The PDK used here is ASAP7 with modified .lib files: the timing, capacitance and power values were changed, while the .lef, .gds and wire RC files are unchanged. All results below are for the modified .lib, and differ from what the original PDK gives.

--- src/rtl/phy_rx_frame_assembler.sv ---
// Receive-side nibble-to-byte assembler: strips preamble/SFD, rebuilds bytes and
// closes each frame with a length and error status.
module phy_rx_frame_assembler #(
    parameter int MIN_LEN          = 64,
    parameter int MAX_LEN          = 1518,
    parameter int MAX_PREAMBLE     = 15,
    parameter int REQUIRE_PREAMBLE = 1
) (
    input  logic        clk_phy,
    input  logic        reset_n,
    input  logic [3:0]  phy_data_in,
    input  logic        phy_tx_en,
    output logic [7:0]  byte_out,
    output logic        byte_valid,
    output logic        frame_start,
    output logic        frame_end,
    output logic [11:0] frame_len,
    output logic        frame_err,
    output logic [2:0]  err_code,
    output logic [15:0] frame_count
);

    typedef enum logic [1:0] {IDLE, PREAMBLE, DATA, DROP} state_t;

    localparam logic [11:0] MIN_L   = 12'(MIN_LEN);
    localparam logic [11:0] MAX_L   = 12'(MAX_LEN);
    localparam logic [7:0]  PRE_MAX = 8'(MAX_PREAMBLE);

    localparam logic [2:0] ERR_NONE  = 3'd0;
    localparam logic [2:0] ERR_PRE   = 3'd1;
    localparam logic [2:0] ERR_ODD   = 3'd2;
    localparam logic [2:0] ERR_RUNT  = 3'd3;
    localparam logic [2:0] ERR_OVER  = 3'd4;
    localparam logic [2:0] ERR_CARR  = 3'd5;

    state_t      state;
    logic [7:0]  pre_cnt;
    logic        phase;
    logic [3:0]  low;
    logic [11:0] len;
    logic [2:0]  code;

    always_ff @(posedge clk_phy or negedge reset_n) begin
        if (!reset_n) begin
            state       <= IDLE;
            pre_cnt     <= '0;
            phase       <= 1'b0;
            low         <= '0;
            len         <= '0;
            code        <= ERR_NONE;
            byte_out    <= '0;
            byte_valid  <= 1'b0;
            frame_start <= 1'b0;
            frame_end   <= 1'b0;
            frame_len   <= '0;
            frame_err   <= 1'b0;
            err_code    <= ERR_NONE;
            frame_count <= '0;
        end else begin
            byte_valid  <= 1'b0;
            frame_start <= 1'b0;
            frame_end   <= 1'b0;
            case (state)
                IDLE: begin
                    if (phy_tx_en) begin
                        len   <= '0;
                        phase <= 1'b0;
                        if (phy_data_in == 4'h5) begin
                            state   <= PREAMBLE;
                            pre_cnt <= 8'd1;
                        end else if (REQUIRE_PREAMBLE != 0) begin
                            state <= DROP;
                            code  <= ERR_PRE;
                        end else begin
                            // No preamble expected: this nibble is already the low half of byte 0.
                            state <= DATA;
                            low   <= phy_data_in;
                            phase <= 1'b1;
                        end
                    end
                end
                PREAMBLE: begin
                    if (!phy_tx_en) begin
                        state     <= IDLE;
                        frame_end <= 1'b1;
                        frame_err <= 1'b1;
                        err_code  <= ERR_CARR;
                        frame_len <= '0;
                    end else if (phy_data_in == 4'h5) begin
                        if (pre_cnt == PRE_MAX) begin
                            state <= DROP;
                            code  <= ERR_PRE;
                        end else begin
                            pre_cnt <= pre_cnt + 8'd1;
                        end
                    end else if (phy_data_in == 4'hD) begin
                        state <= DATA;
                        phase <= 1'b0;
                        len   <= '0;
                    end else begin
                        state <= DROP;
                        code  <= ERR_PRE;
                    end
                end
                DATA: begin
                    if (!phy_tx_en) begin
                        state     <= IDLE;
                        phase     <= 1'b0;
                        frame_end <= 1'b1;
                        frame_len <= len;
                        if (phase) begin
                            frame_err <= 1'b1;
                            err_code  <= ERR_ODD;
                        end else if (len < MIN_L) begin
                            frame_err <= 1'b1;
                            err_code  <= ERR_RUNT;
                        end else begin
                            frame_err   <= 1'b0;
                            err_code    <= ERR_NONE;
                            frame_count <= frame_count + 16'd1;
                        end
                    end else if (!phase) begin
                        low   <= phy_data_in;
                        phase <= 1'b1;
                    end else if (len == MAX_L) begin
                        // The byte past MAX_LEN is swallowed, so len stays capped.
                        state <= DROP;
                        code  <= ERR_OVER;
                    end else begin
                        byte_out    <= {phy_data_in, low};
                        byte_valid  <= 1'b1;
                        frame_start <= (len == 12'd0);
                        len         <= len + 12'd1;
                        phase       <= 1'b0;
                    end
                end
                DROP: begin
                    if (!phy_tx_en) begin
                        state     <= IDLE;
                        frame_end <= 1'b1;
                        frame_err <= 1'b1;
                        err_code  <= code;
                        frame_len <= len;
                    end
                end
                default: state <= IDLE;
            endcase
        end
    end

endmodule

--- config.mk ---
export PLATFORM = asap7
export DESIGN_NAME = phy_rx_frame_assembler
export DESIGN_NICKNAME = d
export VERILOG_FILES = /design/src/rtl/phy_rx_frame_assembler.sv
export SDC_FILE = /design/constraint.sdc
export NUM_CORES = 1
export LEC_CHECK = 0
export BC_NLDM_LIB_FILES = /design/modified/asap7sc7p5t_AO_RVT_FF_nldm_211120.lib /design/modified/asap7sc7p5t_INVBUF_RVT_FF_nldm_220122.lib /design/modified/asap7sc7p5t_OA_RVT_FF_nldm_211120.lib /design/modified/asap7sc7p5t_SIMPLE_RVT_FF_nldm_211120.lib /design/modified/asap7sc7p5t_SEQ_RVT_FF_nldm_220123.lib
export BUFFER_PORTS_ARGS = -buffer_cell BUFx2_ASAP7_75t_R
export CORE_AREA = 1.5 1.5 14.1 14.3
export CORNER = BC
export CTS_BUF_LIST = BUFx16f_ASAP7_75t_R
export DETAILED_ROUTE_END_ITERATION = 6
export DIE_AREA = 0 0 15.6 15.8
export PLACE_DENSITY = 0.57
export SYNTH_ARGS = -nofsm -noshare
export SYNTH_HDL_FRONTEND = slang
export SYNTH_SLANG_ARGS = --single-unit
--- constraint.sdc ---
# times in ps, capacitances in fF
create_clock -name clk_phy -period 670 [get_ports clk_phy]
set_input_delay 100.5 -clock clk_phy [delete_from_list [all_inputs] [get_ports clk_phy]]
set_output_delay 100.5 -clock clk_phy [all_outputs]
set_load 5 [all_outputs]
--- asap7_excerpts/config.mk ---
# Excerpt of asap7/config.mk
# A value set with ?= is a default, which the design's own settings replace.
export DONT_USE_CELLS          = *x1p*_ASAP7* *xp*_ASAP7*
export DONT_USE_CELLS          += SDF* ICG*
export PLACE_DENSITY ?= 0.60
export MIN_ROUTING_LAYER       ?= M2
export MIN_CLK_ROUTING_LAYER   ?= M4
export MAX_ROUTING_LAYER       ?= M7
--- asap7_excerpts/tech.lef ---
# Excerpt of asap7/lef/asap7_tech_1x_201209.lef
LAYER M1
  TYPE ROUTING ;
  DIRECTION VERTICAL ;
  PITCH 0.036 ;
  WIDTH 0.018 ;
END M1
LAYER M2
  TYPE ROUTING ;
  DIRECTION HORIZONTAL ;
  WIDTH 0.018 ;
  PITCH 0.045 0.036 ;
END M2
LAYER M3
  TYPE ROUTING ;
  DIRECTION VERTICAL ;
  PITCH 0.036 ;
  WIDTH 0.018 ;
END M3
LAYER M4
  TYPE ROUTING ;
  DIRECTION HORIZONTAL ;
  PITCH 0.048 ;
  WIDTH 0.024 ;
END M4
LAYER M5
  TYPE ROUTING ;
  DIRECTION VERTICAL ;
  PITCH 0.048 ;
  WIDTH 0.024 ;
END M5
LAYER M6
  TYPE ROUTING ;
  DIRECTION HORIZONTAL ;
  PITCH 0.064 ;
  WIDTH 0.032 ;
END M6
LAYER M7
  TYPE ROUTING ;
  DIRECTION VERTICAL ;
  PITCH 0.064 ;
  WIDTH 0.032 ;
  TYPE ROUTING ;
  DIRECTION VERTICAL ;
END M7
# Excerpt of asap7/lef/asap7sc7p5t_28_R_1x_220121a.lef
SITE asap7sc7p5t
  CLASS CORE ;
  SIZE 0.054 BY 0.270 ;
END asap7sc7p5t
--- asap7_excerpts/setRC.tcl ---
# Excerpt of asap7/setRC.tcl
# Resistance in kohm and capacitance in fF, per um of wire. Final timing uses extracted values instead.
set_layer_rc -layer M2 -resistance 4.62311E-02 -capacitance 1.84542E-01
set_layer_rc -layer M3 -resistance 3.63251E-02 -capacitance 1.53955E-01
set_layer_rc -layer M4 -resistance 2.03083E-02 -capacitance 1.89434E-01
set_layer_rc -layer M5 -resistance 1.93005E-02 -capacitance 1.71593E-01
set_layer_rc -layer M6 -resistance 1.18619E-02 -capacitance 1.76146E-01
set_layer_rc -layer M7 -resistance 1.25311E-02 -capacitance 1.47030E-01
set_wire_rc -signal -resistance 3.23151E-02 -capacitance 1.73323E-01
set_wire_rc -clock -resistance 5.13971E-02 -capacitance 1.44549E-01
--- asap7_excerpts/modified/cells.lib ---
/* Modified .lib (not the original ASAP7 values) */
/* Excerpt of the modified library that the flow read. Cells: for some kinds of gate, the type with
   the most total area after synthesis (run 1). It also covers part of the worst setup path after
   layout (run 1). Delay tables are given for some arcs of that path, cut to the rows and columns
   near its slews and loads. Where several tables fit an arc's edges, the slowest sets its delay;
   tables that set no delay on this path are left out. The other tables are samples, cut to their
   first index points. All files have the units and conditions of the first. Other cells, attributes
   and tables are omitted. */
/* /design/modified/asap7sc7p5t_AO_RVT_FF_nldm_211120.lib (modified) */
library (asap7sc7p5t_AO_RVT_FF_nldm_211120) {
  delay_model : table_lookup;
  capacitive_load_unit (1,ff);
  leakage_power_unit : "1pW";
  time_unit : "1ps";
  voltage_unit : "1V";
  input_threshold_pct_fall : 50;
  input_threshold_pct_rise : 50;
  nom_voltage : 0.77;
  output_threshold_pct_fall : 50;
  output_threshold_pct_rise : 50;
  slew_lower_threshold_pct_fall : 10;
  slew_lower_threshold_pct_rise : 10;
  slew_upper_threshold_pct_fall : 90;
  slew_upper_threshold_pct_rise : 90;
  lu_table_template (delay_template_7x7_x1) {
    variable_1 : input_net_transition;
    variable_2 : total_output_net_capacitance;
  }
  cell (AO21x1_ASAP7_75t_R) {
    area : 0.08748;
    leakage_power () {
      value : 32.806;
    }
    pin (Y) {
      direction : output;
      function : "(A1 * A2) + (B)";
    }
    pin (A1) {
      direction : input;
      capacitance : 0.694409;
    }
    pin (A2) {
      direction : input;
      capacitance : 0.710274;
    }
    pin (B) {
      direction : input;
      capacitance : 0.710599;
    }
  }
  cell (AO221x1_ASAP7_75t_R) {
    area : 0.1458;
    pin (Y) {
      direction : output;
      function : "(A1 * A2) + (B1 * B2) + (C)";
      timing () {
        related_pin : "C";
        timing_sense : positive_unate;
        timing_type : combinational;
        when : "(A1 * !A2 * B1 * !B2)";
        cell_fall (delay_template_7x7_x1) {
          index_1 ("10, 20, 40");
          index_2 ("0.72, 1.44, 2.88");
          values ( \
            "20.9979, 23.4442, 27.4939", \
            "23.1478, 25.5871, 29.6432", \
            "26.799, 29.2887, 33.4353" \
          );
        }
      }
    }
    pin (A1) {
      direction : input;
      capacitance : 0.587326;
    }
    pin (A2) {
      direction : input;
      capacitance : 0.549037;
    }
    pin (B1) {
      direction : input;
      capacitance : 0.638887;
    }
    pin (B2) {
      direction : input;
      capacitance : 0.602096;
    }
    pin (C) {
      direction : input;
      capacitance : 0.598541;
    }
  }
}
/* /design/modified/asap7sc7p5t_INVBUF_RVT_FF_nldm_220122.lib (modified) */
library (asap7sc7p5t_INVBUF_RVT_FF_nldm_211120) {
  lu_table_template (delay_template_7x7_x1) {
    variable_1 : input_net_transition;
    variable_2 : total_output_net_capacitance;
  }
  power_lut_template (power_template_7x7_x1) {
    variable_1 : input_transition_time;
    variable_2 : total_output_net_capacitance;
  }
  cell (BUFx2_ASAP7_75t_R) {
    area : 0.0729;
    leakage_power () {
      value : 37.4008;
    }
    pin (Y) {
      direction : output;
      function : "A";
      timing () {
        related_pin : "A";
        timing_sense : positive_unate;
        timing_type : combinational;
        cell_rise (delay_template_7x7_x1) {
          index_1 ("5, 10, 20");
          index_2 ("1.44, 2.88, 5.76");
          values ( \
            "14.6296, 17.2662, 21.9415", \
            "16.3875, 19.0174, 23.6955", \
            "19.5028, 22.1162, 26.7825" \
          );
        }
      }
    }
    pin (A) {
      direction : input;
      capacitance : 0.611665;
    }
  }
  cell (INVx1_ASAP7_75t_R) {
    area : 0.04374;
    leakage_power () {
      value : 12.7203;
    }
    pin (Y) {
      direction : output;
      function : "!A";
      internal_power () {
        related_pin : "A";
        rise_power (power_template_7x7_x1) {
          index_1 ("5, 10");
          index_2 ("0.72, 1.44");
          values ( \
            "0.129575, 0.13345", \
            "0.124758, 0.12709" \
          );
        }
      }
    }
    pin (A) {
      direction : input;
      capacitance : 0.50595;
    }
  }
  cell (INVx2_ASAP7_75t_R) {
    area : 0.05832;
    pin (Y) {
      direction : output;
      function : "!A";
      timing () {
        related_pin : "A";
        timing_sense : negative_unate;
        timing_type : combinational;
        cell_fall (delay_template_7x7_x1) {
          index_1 ("20, 40, 80");
          index_2 ("11.52, 23.04");
          values ( \
            "29.8346, 48.7949", \
            "38.318, 58.0115", \
            "50.2057, 75.0244" \
          );
        }
      }
    }
    pin (A) {
      direction : input;
      capacitance : 0.977133;
    }
  }
}
/* /design/modified/asap7sc7p5t_OA_RVT_FF_nldm_211120.lib (modified) */
library (asap7sc7p5t_OA_RVT_FF_nldm_211120) {
  lu_table_template (delay_template_7x7_x1) {
    variable_1 : input_net_transition;
    variable_2 : total_output_net_capacitance;
  }
  cell (OA211x2_ASAP7_75t_R) {
    area : 0.11664;
    pin (Y) {
      direction : output;
      function : "(A1 * B * C) + (A2 * B * C)";
      timing () {
        related_pin : "B";
        timing_sense : positive_unate;
        timing_type : combinational;
        when : "(A1 * A2 * C)";
        cell_fall (delay_template_7x7_x1) {
          index_1 ("80, 160");
          index_2 ("1.44, 2.88, 5.76");
          values ( \
            "70.5905, 75.0379, 82.0036", \
            "94.6551, 99.6091, 107.165" \
          );
        }
      }
    }
    pin (A1) {
      direction : input;
      capacitance : 0.541166;
    }
    pin (A2) {
      direction : input;
      capacitance : 0.570419;
    }
    pin (B) {
      direction : input;
      capacitance : 0.437017;
    }
    pin (C) {
      direction : input;
      capacitance : 0.447261;
    }
  }
  cell (OA21x2_ASAP7_75t_R) {
    area : 0.10206;
    leakage_power () {
      value : 86.4269;
    }
    pin (Y) {
      direction : output;
      function : "(A1 * B) + (A2 * B)";
    }
    pin (A1) {
      direction : input;
      capacitance : 0.618357;
    }
    pin (A2) {
      direction : input;
      capacitance : 0.64849;
    }
    pin (B) {
      direction : input;
      capacitance : 0.636321;
    }
  }
}
/* /design/modified/asap7sc7p5t_SIMPLE_RVT_FF_nldm_211120.lib (modified) */
library (asap7sc7p5t_SIMPLE_RVT_FF_nldm_250407) {
  lu_table_template (delay_template_7x7) {
    variable_1 : input_net_transition;
    variable_2 : total_output_net_capacitance;
  }
  power_lut_template (power_template_7x7) {
    variable_1 : input_transition_time;
    variable_2 : total_output_net_capacitance;
  }
  cell (AND2x2_ASAP7_75t_R) {
    area : 0.08748;
    cell_leakage_power : 32.9002;
    leakage_power () {
      value : 32.9002;
    }
    pin (Y) {
      direction : output;
      function : "(A * B)";
      timing () {
        related_pin : "A";
        timing_sense : positive_unate;
        timing_type : combinational;
        cell_rise (delay_template_7x7) {
          index_1 ("5, 10, 20");
          index_2 ("1.44, 2.88, 5.76");
          values ( \
            "12.4608, 14.5945, 18.2751", \
            "13.2926, 15.4242, 19.0999", \
            "14.7769, 16.9198, 20.6065" \
          );
        }
      }
    }
    pin (A) {
      direction : input;
      capacitance : 0.531595;
    }
    pin (B) {
      direction : input;
      capacitance : 0.54239;
    }
  }
  cell (NAND2x1_ASAP7_75t_R) {
    area : 0.08748;
    cell_leakage_power : 51.116;
    leakage_power () {
      value : 51.116;
    }
    pin (Y) {
      direction : output;
      function : "(!A) + (!B)";
    }
    pin (A) {
      direction : input;
      capacitance : 1.20846;
    }
    pin (B) {
      direction : input;
      capacitance : 1.21022;
    }
  }
  cell (NAND2x2_ASAP7_75t_R) {
    area : 0.1458;
    pin (Y) {
      direction : output;
      function : "(!A) + (!B)";
      timing () {
        related_pin : "A";
        timing_sense : negative_unate;
        timing_type : combinational;
        cell_rise (delay_template_7x7) {
          index_1 ("40, 80");
          index_2 ("5.76, 11.52");
          values ( \
            "34.3127, 46.2535", \
            "46.3663, 62.012" \
          );
        }
      }
    }
    pin (A) {
      direction : input;
      capacitance : 2.35098;
    }
    pin (B) {
      direction : input;
      capacitance : 2.48837;
    }
  }
  cell (NOR2x1_ASAP7_75t_R) {
    area : 0.08748;
    cell_leakage_power : 27.5237;
    leakage_power () {
      value : 27.5237;
    }
    pin (Y) {
      direction : output;
      function : "(!A * !B)";
      timing () {
        related_pin : "A";
        timing_sense : negative_unate;
        timing_type : combinational;
        cell_rise (delay_template_7x7) {
          index_1 ("5, 10");
          index_2 ("0.72, 1.44");
          values ( \
            "5.90341, 7.54702", \
            "6.96379, 8.65986" \
          );
        }
      }
    }
    pin (A) {
      direction : input;
      capacitance : 1.22017;
    }
    pin (B) {
      direction : input;
      capacitance : 1.23669;
    }
  }
  cell (OR2x2_ASAP7_75t_R) {
    area : 0.08748;
    cell_leakage_power : 55.5355;
    leakage_power () {
      value : 55.5355;
    }
    pin (Y) {
      direction : output;
      function : "(A) + (B)";
    }
    pin (A) {
      direction : input;
      capacitance : 0.48226;
    }
    pin (B) {
      direction : input;
      capacitance : 0.480515;
    }
  }
  cell (OR4x1_ASAP7_75t_R) {
    area : 0.10206;
    pin (Y) {
      direction : output;
      function : "(A) + (B) + (C) + (D)";
      timing () {
        related_pin : "D";
        timing_sense : positive_unate;
        timing_type : combinational;
        cell_fall (delay_template_7x7) {
          index_1 ("40, 80");
          index_2 ("0.72, 1.44");
          values ( \
            "35.8847, 39.3889", \
            "39.9381, 43.5353" \
          );
        }
      }
    }
    pin (A) {
      direction : input;
      capacitance : 0.551821;
    }
    pin (B) {
      direction : input;
      capacitance : 0.515462;
    }
    pin (C) {
      direction : input;
      capacitance : 0.514361;
    }
    pin (D) {
      direction : input;
      capacitance : 0.529572;
    }
  }
  cell (TIEHIx1_ASAP7_75t_R) {
    area : 0.04374;
    cell_leakage_power : 0.380532;
    leakage_power () {
      value : 0.380532;
    }
    pin (H) {
      direction : output;
      function : "1";
    }
  }
  cell (XNOR2x2_ASAP7_75t_R) {
    area : 0.16038;
    cell_leakage_power : 109.599;
    leakage_power () {
      value : 109.599;
    }
    pin (Y) {
      direction : output;
      function : "(A * B) + (!A * !B)";
      timing () {
        related_pin : "A";
        timing_sense : non_unate;
        timing_type : combinational;
        cell_rise (delay_template_7x7) {
          index_1 ("5, 10, 20");
          index_2 ("1.44, 2.88, 5.76");
          values ( \
            "18.8691, 20.9325, 24.6369", \
            "19.9205, 21.9888, 25.6895", \
            "21.7607, 23.8263, 27.5366" \
          );
        }
      }
      internal_power () {
        related_pin : "B";
        rise_power (power_template_7x7) {
          index_1 ("5, 10, 20");
          index_2 ("1.44, 2.88");
          values ( \
            "1.2172, 1.23641", \
            "1.20557, 1.22363", \
            "1.19852, 1.21694" \
          );
        }
      }
    }
    pin (A) {
      direction : input;
      capacitance : 1.10388;
    }
    pin (B) {
      direction : input;
      capacitance : 1.03463;
    }
  }
}
/* /design/modified/asap7sc7p5t_SEQ_RVT_FF_nldm_220123.lib (modified) */
library (asap7sc7p5t_SEQ_RVT_FF_nldm_220123) {
  lu_table_template (delay_template_7x7) {
    variable_1 : input_net_transition;
    variable_2 : total_output_net_capacitance;
  }
  power_lut_template (passive_power_template_7x1) {
    variable_1 : input_transition_time;
  }
  cell (DFFASRHQNx1_ASAP7_75t_R) {
    area : 0.37908;
    leakage_power () {
      value : 148.723;
    }
    pin (QN) {
      direction : output;
      function : "IQN";
      timing () {
        related_pin : "CLK";
        timing_sense : non_unate;
        timing_type : rising_edge;
        cell_fall (delay_template_7x7) {
          index_1 ("5, 10");
          index_2 ("5.76, 11.52");
          values ( \
            "56.3899, 71.9257", \
            "57.9249, 73.4601" \
          );
        }
      }
    }
    pin (CLK) {
      direction : input;
      capacitance : 0.472963;
      internal_power () {
        when : "(!D * !RESETN * !SETN * !QN)";
        rise_power (passive_power_template_7x1) {
          index_1 ("5, 10");
          values ( \
            "0.25422, 0.250542" \
          );
        }
      }
    }
    pin (D) {
      direction : input;
      capacitance : 0.586023;
    }
    pin (RESETN) {
      direction : input;
      capacitance : 0.754734;
    }
    pin (SETN) {
      direction : input;
      capacitance : 1.09459;
    }
    ff (IQN,IQNN) {
      clear : "!SETN";
      clocked_on : "CLK";
      next_state : "!D";
      preset : "!RESETN";
    }
  }
}
The following results are with the modified .lib, not the original.
The excerpt's cells in the synthesized netlist (run 1)
Cells by type
  DFFASRHQNx1: count 72, area of all instances 27.294 um^2
  INVx1: count 63, area of all instances 2.756 um^2
  XNOR2x2: count 14, area of all instances 2.245 um^2
  AO21x1: count 24, area of all instances 2.100 um^2
  NAND2x1: count 18, area of all instances 1.575 um^2
  OA21x2: count 14, area of all instances 1.429 um^2
  OR2x2: count 15, area of all instances 1.312 um^2
  AND2x2: count 12, area of all instances 1.050 um^2
  BUFx2: count 14, area of all instances 1.021 um^2
  NOR2x1: count 10, area of all instances 0.875 um^2
  OR4x1: count 8, area of all instances 0.816 um^2
  OA211x2: count 5, area of all instances 0.583 um^2
  AO221x1: count 2, area of all instances 0.292 um^2
  INVx2: count 3, area of all instances 0.175 um^2
  NAND2x2: count 1, area of all instances 0.146 um^2
  TIEHIx1: count 1, area of all instances 0.044 um^2
  types not in the excerpt (22): count 87, area of all instances 10.381 um^2
  total: count 363, area of all instances 54.092 um^2

Cell delays on the worst setup path of the routed design (run 1)
Extracted parasitics: loads include the wires, and delays are computed at the effective capacitance, not at the whole load.
Launch
  kind: register to register
  launch clock arrival: 42.4 ps
Arc by arc
  DFFASRHQNx1: pins CLK to QN, transitions rise to fall, input wire delay 0.0 ps, slew at the input 9.5 ps, fanout 7, load capacitance 7.17 fF, arc delay 61.3 ps, arrival at the output 103.7 ps
  OR4x1: pins D to Y, transitions fall to fall, input wire delay 0.7 ps, slew at the input 49.1 ps, fanout 1, load capacitance 0.64 fF, arc delay 36.4 ps, arrival at the output 140.8 ps
  OR5x2: pins E to Y, transitions fall to fall, input wire delay 0.0 ps, slew at the input 11.6 ps, fanout 11, load capacitance 12.05 fF, arc delay 68.6 ps, arrival at the output 209.4 ps
  NAND2x2: pins A to Y, transitions fall to rise, input wire delay 3.6 ps, slew at the input 53.5 ps, fanout 9, load capacitance 9.19 fF, arc delay 45.6 ps, arrival at the output 258.6 ps
  INVx2: pins A to Y, transitions rise to fall, input wire delay 0.7 ps, slew at the input 59.1 ps, fanout 20, load capacitance 18.50 fF, arc delay 54.4 ps, arrival at the output 313.7 ps
  OA211x2: pins B to Y, transitions fall to fall, input wire delay 2.3 ps, slew at the input 88.2 ps, fanout 1, load capacitance 0.74 fF, arc delay 70.9 ps, arrival at the output 386.9 ps
  AO221x1: pins C to Y, transitions fall to fall, input wire delay 0.1 ps, slew at the input 16.6 ps, fanout 1, load capacitance 0.66 fF, arc delay 22.2 ps, arrival at the output 409.2 ps
End of the path
  data arrival time: 409.3 ps
  required time: 706.4 ps
  path slack: 297.2 ps

The following results are with the modified .lib, not the original.
==> flow_summary.yaml, run 1 <==
status:
  status: "complete, no violations"
layout:
  post_route_cells_drive_above_1_share_pct: 28.5
  finish.net_count: 483
  flow.area_growth_from_synthesis_pct: 20.9
  diodes: 0
  utilization_pct: 41.8
  final_design_area_no_fill_sq_um: 65.4
timing:
  setup-tns-final_ps: 0
  timing_hold_violations_final: 0
  layout_min_cycle_time_ps: 373
  worst-slew-pin-transition_ps: 189
  fmax_ghz: 2.68
  fin_worst_skew_ps: 3.37
  setup_repair_after_global_routing_missed_its_margin: "false"
  maxSlewHeadroom_pct: 40.8
  setup_viol_count_final: 0
  min_period_over_period_pct: 55.6
  drv_slew: 0
flow_run:
  max_cap_violations: 0
floorplan:
  std_cell_rows: 46
  die-area_sq_um: 246
  io_pins: 50
  initial_core_utilization_pct: 34.6
  fp.coreArea_sq_um: 156
  die_width_microns: 15.6
  die_height_microns: 15.8
drt:
  firstDrtPassIters: 3
  drt_iter0_drc: 86
  antenna_left: 0
  drcViolationCount: 0
  routed_via_density: 6.40
  vias: 3665
  drt-total-wl_mm: 1.06
  post_drt_wl_per_cell_microns: 1.86
cts:
  cts_post_setup_buffers_inserted: 0
  clk_path_buf_depth: 2
  tritoncts.num_buffers: 9
  cts-root-buf: "BUFx16f_ASAP7_75t_R"
  clock_latency_ps: 43
  post_cts_resized: 0
  cts.sinks: 72
  holdBufCountCts: 0
  clk_transition_reported_paths_ps: 9
  clock_tree_from_tritoncts: "built"
  htree_num_levels: 3
setup_path:
  worstSetupEndpointType: "register"
  setup.worst_path.start_class: "register"
  crit_fanout: 20
  critPathRequiredTime_ps: 706
  crit_type: "reg -> reg"
  timing.critical_path.arrival_ps: 409
yosys:
  synth-compound-area-share_pct: 18.1
  yosysWarnings: 1
  postSynthCellCount: 363
  synth-adder-area-share_pct: 0
  synth_area_per_inst_sq_um: 0.149
  post_synth_and_or_nand_nor_area_fraction_pct: 18.2
  mappedNetlistArea_sq_um: 54.1
  ys_seq_elements: 72
  synth_seq_area_share_pct: 50.5
  synthFlopType: "DFFASRHQNx1_ASAP7_75t_R"
  dominant_combinational_cell_family_by_area_after_synthesis: "simple AND/OR/NAND/NOR gates"
  synthDistinctLibCells: 38
  post_synth_xor_area_fraction_pct: 4.74
  async_reset_ff_share_pct: 100
power:
  leakage_nw: 17.8
  fin_total_pwr_mw: 0.551
  vdd_ir_drop_max_v: 0.00165
  pwr_density_cell_nw_per_um2: 8420
place:
  place.detailed.hpwl_microns: 765
  dpl_cell_area_sq_um: 61.9
  port_buffers: 49
  gp_congestion: 0.542
global_routing:
  groute.usage.overall_pct: 5.40
  grt_start_max_net_pins: 73
  grt_first_pass_wirelength_mm: 1.71
  first_global_vias: 3317
  grt_remaining_overflow: 0
hold_path:
  min_path_type: "reg -> reg"
-- synth_stat cells, types with 3 or more instances --
cell / instances / area, sq um
AND2x2_ASAP7_75t_R: 12 / 1.05
AND3x1_ASAP7_75t_R: 12 / 1.05
AND4x1_ASAP7_75t_R: 7 / 0.714
AO21x1_ASAP7_75t_R: 24 / 2.10
AO32x1_ASAP7_75t_R: 14 / 1.63
AOI21x1_ASAP7_75t_R: 4 / 0.467
BUFx2_ASAP7_75t_R: 14 / 1.02
DFFASRHQNx1_ASAP7_75t_R: 72 / 27.3
INVx1_ASAP7_75t_R: 63 / 2.76
INVx2_ASAP7_75t_R: 3 / 0.175
NAND2x1_ASAP7_75t_R: 18 / 1.57
NOR2x1_ASAP7_75t_R: 10 / 0.875
OA211x2_ASAP7_75t_R: 5 / 0.583
OA21x2_ASAP7_75t_R: 14 / 1.43
OAI21x1_ASAP7_75t_R: 10 / 1.17
OAI22x1_ASAP7_75t_R: 3 / 0.437
OR2x2_ASAP7_75t_R: 15 / 1.31
OR3x1_ASAP7_75t_R: 8 / 0.700
OR4x1_ASAP7_75t_R: 8 / 0.816
OR5x1_ASAP7_75t_R: 8 / 0.933
XNOR2x2_ASAP7_75t_R: 14 / 2.25
-- path summary, 6_finish.rpt --
check	slack [ps]	start	to	cells past startpoint
setup / recovery	297	len[10]	len[11]	6
hold / removal	40	err_code[0]	err_code[0]	1
setup reg to reg	297	len[10]	len[11]	6
hold reg to reg	40	err_code[0]	err_code[0]	1
max in group asynchronous	528	reset_n	pre_cnt[3]	2
min in group asynchronous	101	reset_n	frame_len[6]	2
-- per-stage QoR --
step,worst slack (ps),cells,hold slack [ps]
after floorplan,377,434,37.4
after global placement,308,557,39.2
after detailed placement,302,557,39.4
after CTS,299,573,39.7
after global routing,285,573,40.6
final,297,573,39.6
-- report_power, final --
part | total [mW] | leakage, nW | internal, mW | switching, mW
clock | 0.187 | 1.41 | 0.115 | 0.0723
combinational | 0.185 | 10.1 | 0.0784 | 0.106
sequential | 0.179 | 6.28 | 0.142 | 0.0368
total | 0.551 | 17.8 | 0.335 | 0.215
-- kinds of logic (layout without fill, tap and decap cells) --
logic type,Yosys count,count (layout)
other,1,72
DFF,72,72
AOI/OAI and AO/OA,85,85
xor gates and xnor gates,16,16
and+or+nand+nor,104,104
buffers and inverters,85,132
-- sequential cells by signal, summed over array words and instances (netlist names) --
name         cells
frame_end        1
frame_start      1
frame_count     16
byte_out         8
len             12
pre_cnt          8
frame_err        1
byte_valid       1
code             2
phase            1
low              4
err_code         3
frame_len       12
state            2
-- routing by layer --
metal  GRT usage (%)  up-vias  routed length (microns)
M3              10.3      174                      511
M2              12.6     2077                      442
M6                 0        0                        0
M1                 -     1378                        -
M4              1.74       36                       78
M5              1.84        0                       30
M7                 0        -                        0
-- worst max-delay path, cell delays in order, from the launching register on --
cell and delay (ps):
DFFASRHQNx1_ASAP7_75t_R 61, OR4x1_ASAP7_75t_R 36, OR5x2_ASAP7_75t_R 69, NAND2x2_ASAP7_75t_R 46, INVx2_ASAP7_75t_R 54, OA211x2_ASAP7_75t_R 71, AO221x1_ASAP7_75t_R 22
-- final cells by class --
type	instances	area (sq um)
fill	791	90.9
sequential	72	27.3
multi-input combinational	205	22.2
timing repair buffer	50	3.66
tie	72	3.15
inverter	66	2.93
clock buffer	9	2.89
tap	92	2.68
clock inverter	7	0.554
-- placed cells by master, fill, tap and decap left out, types with 4 or more instances in the layout --
cell type                instances
AND3x1_ASAP7_75t_R              12
BUFx2_ASAP7_75t_R               49
NAND2x1_ASAP7_75t_R             18
OAI21x1_ASAP7_75t_R             10
OA21x2_ASAP7_75t_R              14
BUFx16f_ASAP7_75t_R              9
AND4x1_ASAP7_75t_R               7
OR4x1_ASAP7_75t_R                8
AOI21x1_ASAP7_75t_R              4
OR2x2_ASAP7_75t_R               15
OA211x2_ASAP7_75t_R              5
NOR2x1_ASAP7_75t_R              10
AO21x1_ASAP7_75t_R              24
DFFASRHQNx1_ASAP7_75t_R         72
OR5x1_ASAP7_75t_R                8
INVx1_ASAP7_75t_R               64
AO32x1_ASAP7_75t_R              14
OR3x1_ASAP7_75t_R                8
AND2x2_ASAP7_75t_R              12
XNOR2x2_ASAP7_75t_R             14
TIEHIx1_ASAP7_75t_R             72
Power figures use the tool's default switching activity.
==> inputs of run 2 (changes only) <==
ABC_AREA = 1   (was not set)
CORE_AREA = 1.5 1.5 14.7 14.9   (was 1.5 1.5 14.1 14.3)
DIE_AREA = 0 0 16.2 16.4   (was 0 0 15.6 15.8)
clock period = 360 ps   (was 670 ps; I/O delays follow)
The following results are with the modified .lib, not the original.
==> run 2 against run 1 <==
Non-clock buffer count unchanged. Sequential share of layout area decreased by 3.3 points. Register-to-register slack worse by 170 ps. Count of clock-buffer cells in the layout did not move. Flip-flop and latch count is the same. First-iteration DRC count is 3.5% higher. Cell area rose by 8.5%. Wire length is 1.8% higher. Cell count rose by 13%. Clock power up 82%. Largest power group is now combinational cells. Highest routed layer unchanged.
==> flow_summary.yaml, run 2 <==
layout:
  most_common_cell_after_layout_fill_and_taps_aside: "INVx1_ASAP7_75t_R"
  largest-register: "frame_count"
  diodes: 0
  layout_top_registers: "frame_count: 16 flops, frame_len: 12 flops, len: 12 flops"
  finish.cell_count_without_fillers: 649
  finish.net_count: 555
  largest_reg_flops: 16
  most-common-layout-cells: "INVx1_ASAP7_75t_R (90), DFFASRHQNx1_ASAP7_75t_R (72), TIEHIx1_ASAP7_75t_R (72)"
  post_route_cells_drive_above_1_share_pct: 25.0
  flow.area_growth_from_synthesis_pct: 18.8
yosys:
  dominant_combinational_cell_family_by_area_after_synthesis: "simple AND/OR/NAND/NOR gates"
  postSynthCellCount: 427
  synth_seq_area_share_pct: 45.7
  synthDominantAreaCellType: "DFFASRHQNx1_ASAP7_75t_R"
  ys_top_cells_by_area: "DFFASRHQNx1_ASAP7_75t_R (46%), INVx1_ASAP7_75t_R (6.5%), NOR2x1_ASAP7_75t_R (6.0%)"
  synth_top_cell_area_share_pct: 45.7
  post_synth_xor_area_fraction_pct: 4.71
  synth-compound-area-share_pct: 15.7
  post_synth_and_or_nand_nor_area_fraction_pct: 21.3
  yosys-top-cells-count: "INVx1_ASAP7_75t_R (89), DFFASRHQNx1_ASAP7_75t_R (72), NOR2x1_ASAP7_75t_R (41)"
  synthDistinctLibCells: 38
  synth-adder-area-share_pct: 0
  yosysWarnings: 1
  async_reset_ff_share_pct: 100
  synth_area_per_inst_sq_um: 0.140
  ys_seq_elements: 72
  most_frequent_cell_after_synthesis: "INVx1_ASAP7_75t_R"
  mappedNetlistArea_sq_um: 59.7
  synthFlopType: "DFFASRHQNx1_ASAP7_75t_R"
floorplan:
  std_cell_rows: 49
  initial_core_utilization_pct: 34.3
  die-area_sq_um: 266
  die_width_microns: 16.2
  fp.coreArea_sq_um: 174
  io_pins: 50
  die_height_microns: 16.4
setup_path:
  critical-path-top-delay-family: "flip-flops"
  timing.critical_path.cells: "INVx3 -> NOR2x1 -> AND3x1 -> INVx1 -> AOI21x1 -> NOR2x1 -> INVx2"
  crit_type: "reg -> reg"
  critPathRequiredTime_ps: 389
  critical_path.n_buffers_inverters: 3
  critPathMostFrequentCell: "NOR2x1_ASAP7_75t_R"
  timing.critical_path.slowest_cell_delay_ps: 76
  crit_path_top_delay_cell: "DFFASRHQNx1_ASAP7_75t_R"
  setup.worst_path.start_class: "register"
  timing.critical_path.arrival_ps: 267
  worstSetupEndpointType: "register"
  crit_fanout: 10
cts:
  clock_latency_ps: 43
  clk_transition_reported_paths_ps: 9
  cts_post_setup_buffers_inserted: 0
  cts.sinks: 72
  tritoncts.num_buffers: 9
  post_cts_resized: 0
  clk_path_buf_depth: 2
  htree_num_levels: 3
  clock_tree_from_tritoncts: "built"
  holdBufCountCts: 0
  cts-root-buf: "BUFx16f_ASAP7_75t_R"
drt:
  drcViolationCount: 0
  post_drt_wl_per_cell_microns: 1.67
  wire_length_on_m4_microns: 73
  vias: 3820
  drt-total-wl_mm: 1.08
  routed_via_density: 5.89
  drt_iter0_drc: 89
  detail_route.wirelength.m2_microns: 477
  firstDrtPassIters: 4
  routed-wl-m3_microns: 501
  antenna_left: 0
power:
  pwr_density_cell_nw_per_um2: 16500
  leakage_nw: 18.8
  vdd_ir_drop_max_v: 0.00484
global_routing:
  grt_start_max_net_pins: 73
  grt_first_pass_wirelength_mm: 1.79
  grt_remaining_overflow: 0
  first_global_vias: 3596
  groute.usage.overall_pct: 5.19
timing:
  setup-tns-final_ps: 0
  drv_slew: 0
  fin_worst_skew_ps: 3.06
  setup_repair_after_global_routing_missed_its_margin: "false"
  worst-slew-pin-transition_ps: 188
  maxSlewHeadroom_pct: 41.2
  timing_hold_violations_final: 0
  setup_viol_count_final: 0
  layout_min_cycle_time_ps: 238
  min_period_over_period_pct: 66.0
  fmax_ghz: 4.21
place:
  port_buffers: 49
  gp_congestion: 0.538
  place.detailed.hpwl_microns: 795
  numPlacedInstances: 635
flow_run:
  max_cap_violations: 0
hold_path:
  min_path_type: "in -> reg"
status:
  status: "complete, no violations"
## run 2: cell count changes after synthesis, moves of 13 or more
cell / before / now
OA21x2_ASAP7_75t_R: 14 / 0
XNOR2x2_ASAP7_75t_R: 14 / 0
AOI21x1_ASAP7_75t_R: 4 / 21
AO21x1_ASAP7_75t_R: 24 / 38
AO32x1_ASAP7_75t_R: 14 / 1
NOR2x1_ASAP7_75t_R: 10 / 41
OR2x2_ASAP7_75t_R: 15 / 0
AND3x1_ASAP7_75t_R: 12 / 35
INVx1_ASAP7_75t_R: 63 / 89
## run 2: through the flow
stage	setup WS [ps]	util, %	hold slack (ps)	power, mW	instance area (sq um)
2_1_floorplan	164	-	37.1	0.768	62.8
3_3_place_gp	119	38.8	39.4	0.834	67.7
3_5_place_dp	115	38.8	39.7	0.837	67.7
4_1_cts	124	40.7	25.7	1.18	70.9
5_1_grt	111	40.7	26.6	1.22	70.9
6_report	122	40.7	28.5	1.17	70.9
## run 2: where the power goes
| part | leakage (nW) | switching [mW] | internal [mW] |
|---|---|---|---|
| registers | 6.03 | 0.0676 | 0.252 |
| logic | 11.4 | 0.319 | 0.192 |
| clock network | 1.36 | 0.129 | 0.212 |
## run 2: final timing paths
path | startpoint | to | slack (ps) | cells past startpoint
hold reg to reg | frame_err | frame_err | 39 | 1
setup / recovery | state[0] | state[1] | 122 | 7
setup reg to reg | state[0] | state[1] | 122 | 7
max in group asynchronous | reset_n | pre_cnt[6] | 259 | 2
hold / removal | phy_data_in[2] | byte_out[6] | 29 | 2
min in group asynchronous | reset_n | frame_count[7] | 57 | 2
## run 2: cell families after synthesis
family | Yosys count
AO/OA/AOI/OAI | 83
buffers and inverters | 125
AND/OR/NAND/NOR | 129
other | 1
XOR/XNOR | 17
flip-flops | 72
## run 2: layer usage
| layer | up-vias | GRT usage, % | part of all wire (%) |
|---|---|---|---|
| M2 | 2195 | 12.3 | 44 |
| M1 | 1483 | - | - |
| M6 | 0 | 0 | 0 |
| M4 | 29 | 1.69 | 6.7 |
| M3 | 113 | 9.73 | 46 |
| M7 | - | 0 | 0 |
| M5 | 0 | 1.70 | 2.7 |
## run 2: layout make-up
class                           instances  area (sq um)
Fill cell                             895           103
Sequential cell                        72          27.3
Multi-Input combinational cell        229          24.9
Inverter                              114          5.82
Timing Repair Buffer                   50          3.66
Tie cell                               72          3.15
Clock buffer                            9          2.89
Tap cell                               98          2.86
Clock inverter                          5         0.379
==> inputs of run 3 (changes only) <==
clock period = 228 ps   (was 360 ps; I/O delays follow)
The following results are with the modified .lib, not the original.
==> run 3 against run 2 <==
Non-clock buffer count grew 9. Flip-flop and latch count is the same. Utilization grew 0.65 points. Highest routed layer unchanged. Fmax grew 12%. Die area is the same. Sequential power grew 51%. Cell area grew 1.6%. Largest cell class unchanged. Count of clock-buffer cells in the layout is the same. Critical path depth grew 1.
==> flow_summary.yaml, run 3 (synthesis gave the netlist of run 2 again) <==
status:
  status: "complete, no violations"
setup_path:
  timing.critical_path.arrival_ps: 240
  critical_path.n_buffers_inverters: 2
  crit_fanout: 12
  critical-path-top-delay-family: "simple AND/OR/NAND/NOR gates"
  worst-r2r-setup-slack_ps: 16
  setup.worst_path.start_class: "register"
  crit_path_top_delay_cell: "DFFASRHQNx1_ASAP7_75t_R"
  timing.critical_path.cells: "INVx3 -> NOR2x1 -> AND2x2 -> AND2x4 -> AO21x2 -> NOR2x2 -> BUFx3 -> AO21x1"
  worstSetupEndpointType: "register"
  critPathRequiredTime_ps: 256
  crit_type: "reg -> reg"
  timing.critical_path.slowest_cell_delay_ps: 52
timing:
  fin_worst_skew_ps: 4.20
  setup-tns-final_ps: 0
  setup_viol_count_final: 0
  timing_hold_violations_final: 0
  post_route_worst_hold_slack_ps: 7.22
  setup_repair_after_global_routing_missed_its_margin: "false"
  worst-slew-pin-transition_ps: 110
  layout_min_cycle_time_ps: 212
  maxSlewHeadroom_pct: 65.6
  fmax_ghz: 4.72
  drv_slew: 0
  min_period_over_period_pct: 93.0
drt:
  drt_iter0_drc: 93
  routed_via_density: 5.72
  drcViolationCount: 0
  post_drt_wl_per_cell_microns: 1.63
  vias: 3777
  drt-total-wl_mm: 1.08
  firstDrtPassIters: 2
  antenna_left: 0
layout:
  finish.cell_count_without_fillers: 660
  flow.area_growth_from_synthesis_pct: 20.7
  post_route_cells_drive_above_1_share_pct: 26.5
  most-common-layout-cells: "INVx1_ASAP7_75t_R (90), DFFASRHQNx1_ASAP7_75t_R (72), TIEHIx1_ASAP7_75t_R (72)"
  most_common_cell_after_layout_fill_and_taps_aside: "INVx1_ASAP7_75t_R"
  layout_top_registers: "frame_count: 16 flops, frame_len: 12 flops, len: 12 flops"
  diodes: 0
  largest_reg_flops: 16
  largest-register: "frame_count"
  finish.net_count: 564
power:
  vdd_ir_drop_max_v: 0.00713
  leakage_nw: 19.3
  pwr_density_cell_nw_per_um2: 26000
flow_run:
  max_cap_violations: 0
global_routing:
  grt_first_pass_wirelength_mm: 1.81
  first_global_vias: 3702
  grt_remaining_overflow: 0
  groute.usage.overall_pct: 5.25
  grt_start_max_net_pins: 30
cts:
  post_cts_resized: 0
  tritoncts.num_buffers: 9
  clk_path_buf_depth: 2
  clock_tree_from_tritoncts: "built"
  holdBufCountCts: 0
  clock_latency_ps: 44
  clk_transition_reported_paths_ps: 10
  cts-root-buf: "BUFx16f_ASAP7_75t_R"
  htree_num_levels: 3
  cts.sinks: 72
  cts_post_setup_buffers_inserted: 0
place:
  numPlacedInstances: 644
  gp_congestion: 0.540
  place.detailed.hpwl_microns: 823
  port_buffers: 49
floorplan:
  io_pins: 50
  std_cell_rows: 49
  fp.coreArea_sq_um: 174
  initial_core_utilization_pct: 34.3
  die-area_sq_um: 266
  die_width_microns: 16.2
  die_height_microns: 16.4
hold_path:
  min_path_type: "in -> async"
-- run 3: cell types whose count changed in the layout (fill, tap and decap cells not counted) --
cell                before  now
INVx4_ASAP7_75t_R        1    2
BUFx3_ASAP7_75t_R        1    7
INVx2_ASAP7_75t_R       14   16
INVx5_ASAP7_75t_R        2    5
INVx6_ASAP7_75t_R        2    1
INVx3_ASAP7_75t_R        8    5
BUFx6f_ASAP7_75t_R       0    3
-- run 3: area by class of cell --
class                           count  area (sq um)
Multi-Input combinational cell    229          24.9
Clock inverter                      7         0.554
Clock buffer                        9          2.89
Inverter                          114          5.82
Sequential cell                    72          27.3
Fill cell                         888           102
Timing Repair Buffer               59          4.62
Tie cell                           72          3.15
Tap cell                           98          2.86
-- run 3: worst paths after layout --
| kind | startpoint | to | depth (start not counted) |
|---|---|---|---|
| worst max-delay path | len[0] | byte_out[7] | 8 |
| worst min-delay path | reset_n | frame_count[6] | 1 |
| worst max register to register | len[0] | byte_out[7] | 8 |
| worst min register to register | frame_err | frame_err | 1 |
| max in group asynchronous | reset_n | state[0] | 2 |
| min in group clk_phy | phy_data_in[1] | low[1] | 2 |
-- run 3: per-layer routing --
| metal | vias up | track usage [%] | wire length [microns] |
|---|---|---|---|
| M4 | 33 | 1.91 | 85 |
| M3 | 151 | 9.82 | 506 |
| M5 | 0 | 1.67 | 28 |
| M1 | 1503 | - | - |
| M2 | 2090 | 12.4 | 456 |
| M7 | - | 0 | 0 |
| M6 | 0 | 0 | 0 |
-- run 3: where the power goes --
| part | total (mW) | switching [mW] | internal, mW |
|---|---|---|---|
| clock network | 0.551 | 0.213 | 0.338 |
| logic | 0.843 | 0.526 | 0.317 |
| registers | 0.482 | 0.0847 | 0.397 |
| total | 1.88 | 0.824 | 1.05 |
-- run 3: worst reg2reg max path, delay by kind of cell, from the launching register on --
| kind | cells | stage delay [ps] |
|---|---|---|
| buffers and inverters | 2 | 50 |
| DFF | 1 | 52 |
| AOI/OAI and AO/OA | 2 | 38 |
| and+or+nand+nor | 4 | 57 |
-- run 3: per-stage QoR --
step	instance area (sq um)	setup slack (ps)	total power, mW	util [%]
after floorplan	62.8	33.4	1.21	-
after global placement	68.6	21.0	1.34	39.4
after detailed placement	68.6	19.9	1.34	39.4
after CTS	72.1	15.5	1.90	41.3
after global routing	72.1	8.10	1.96	41.3
final	72.1	16.0	1.88	41.3
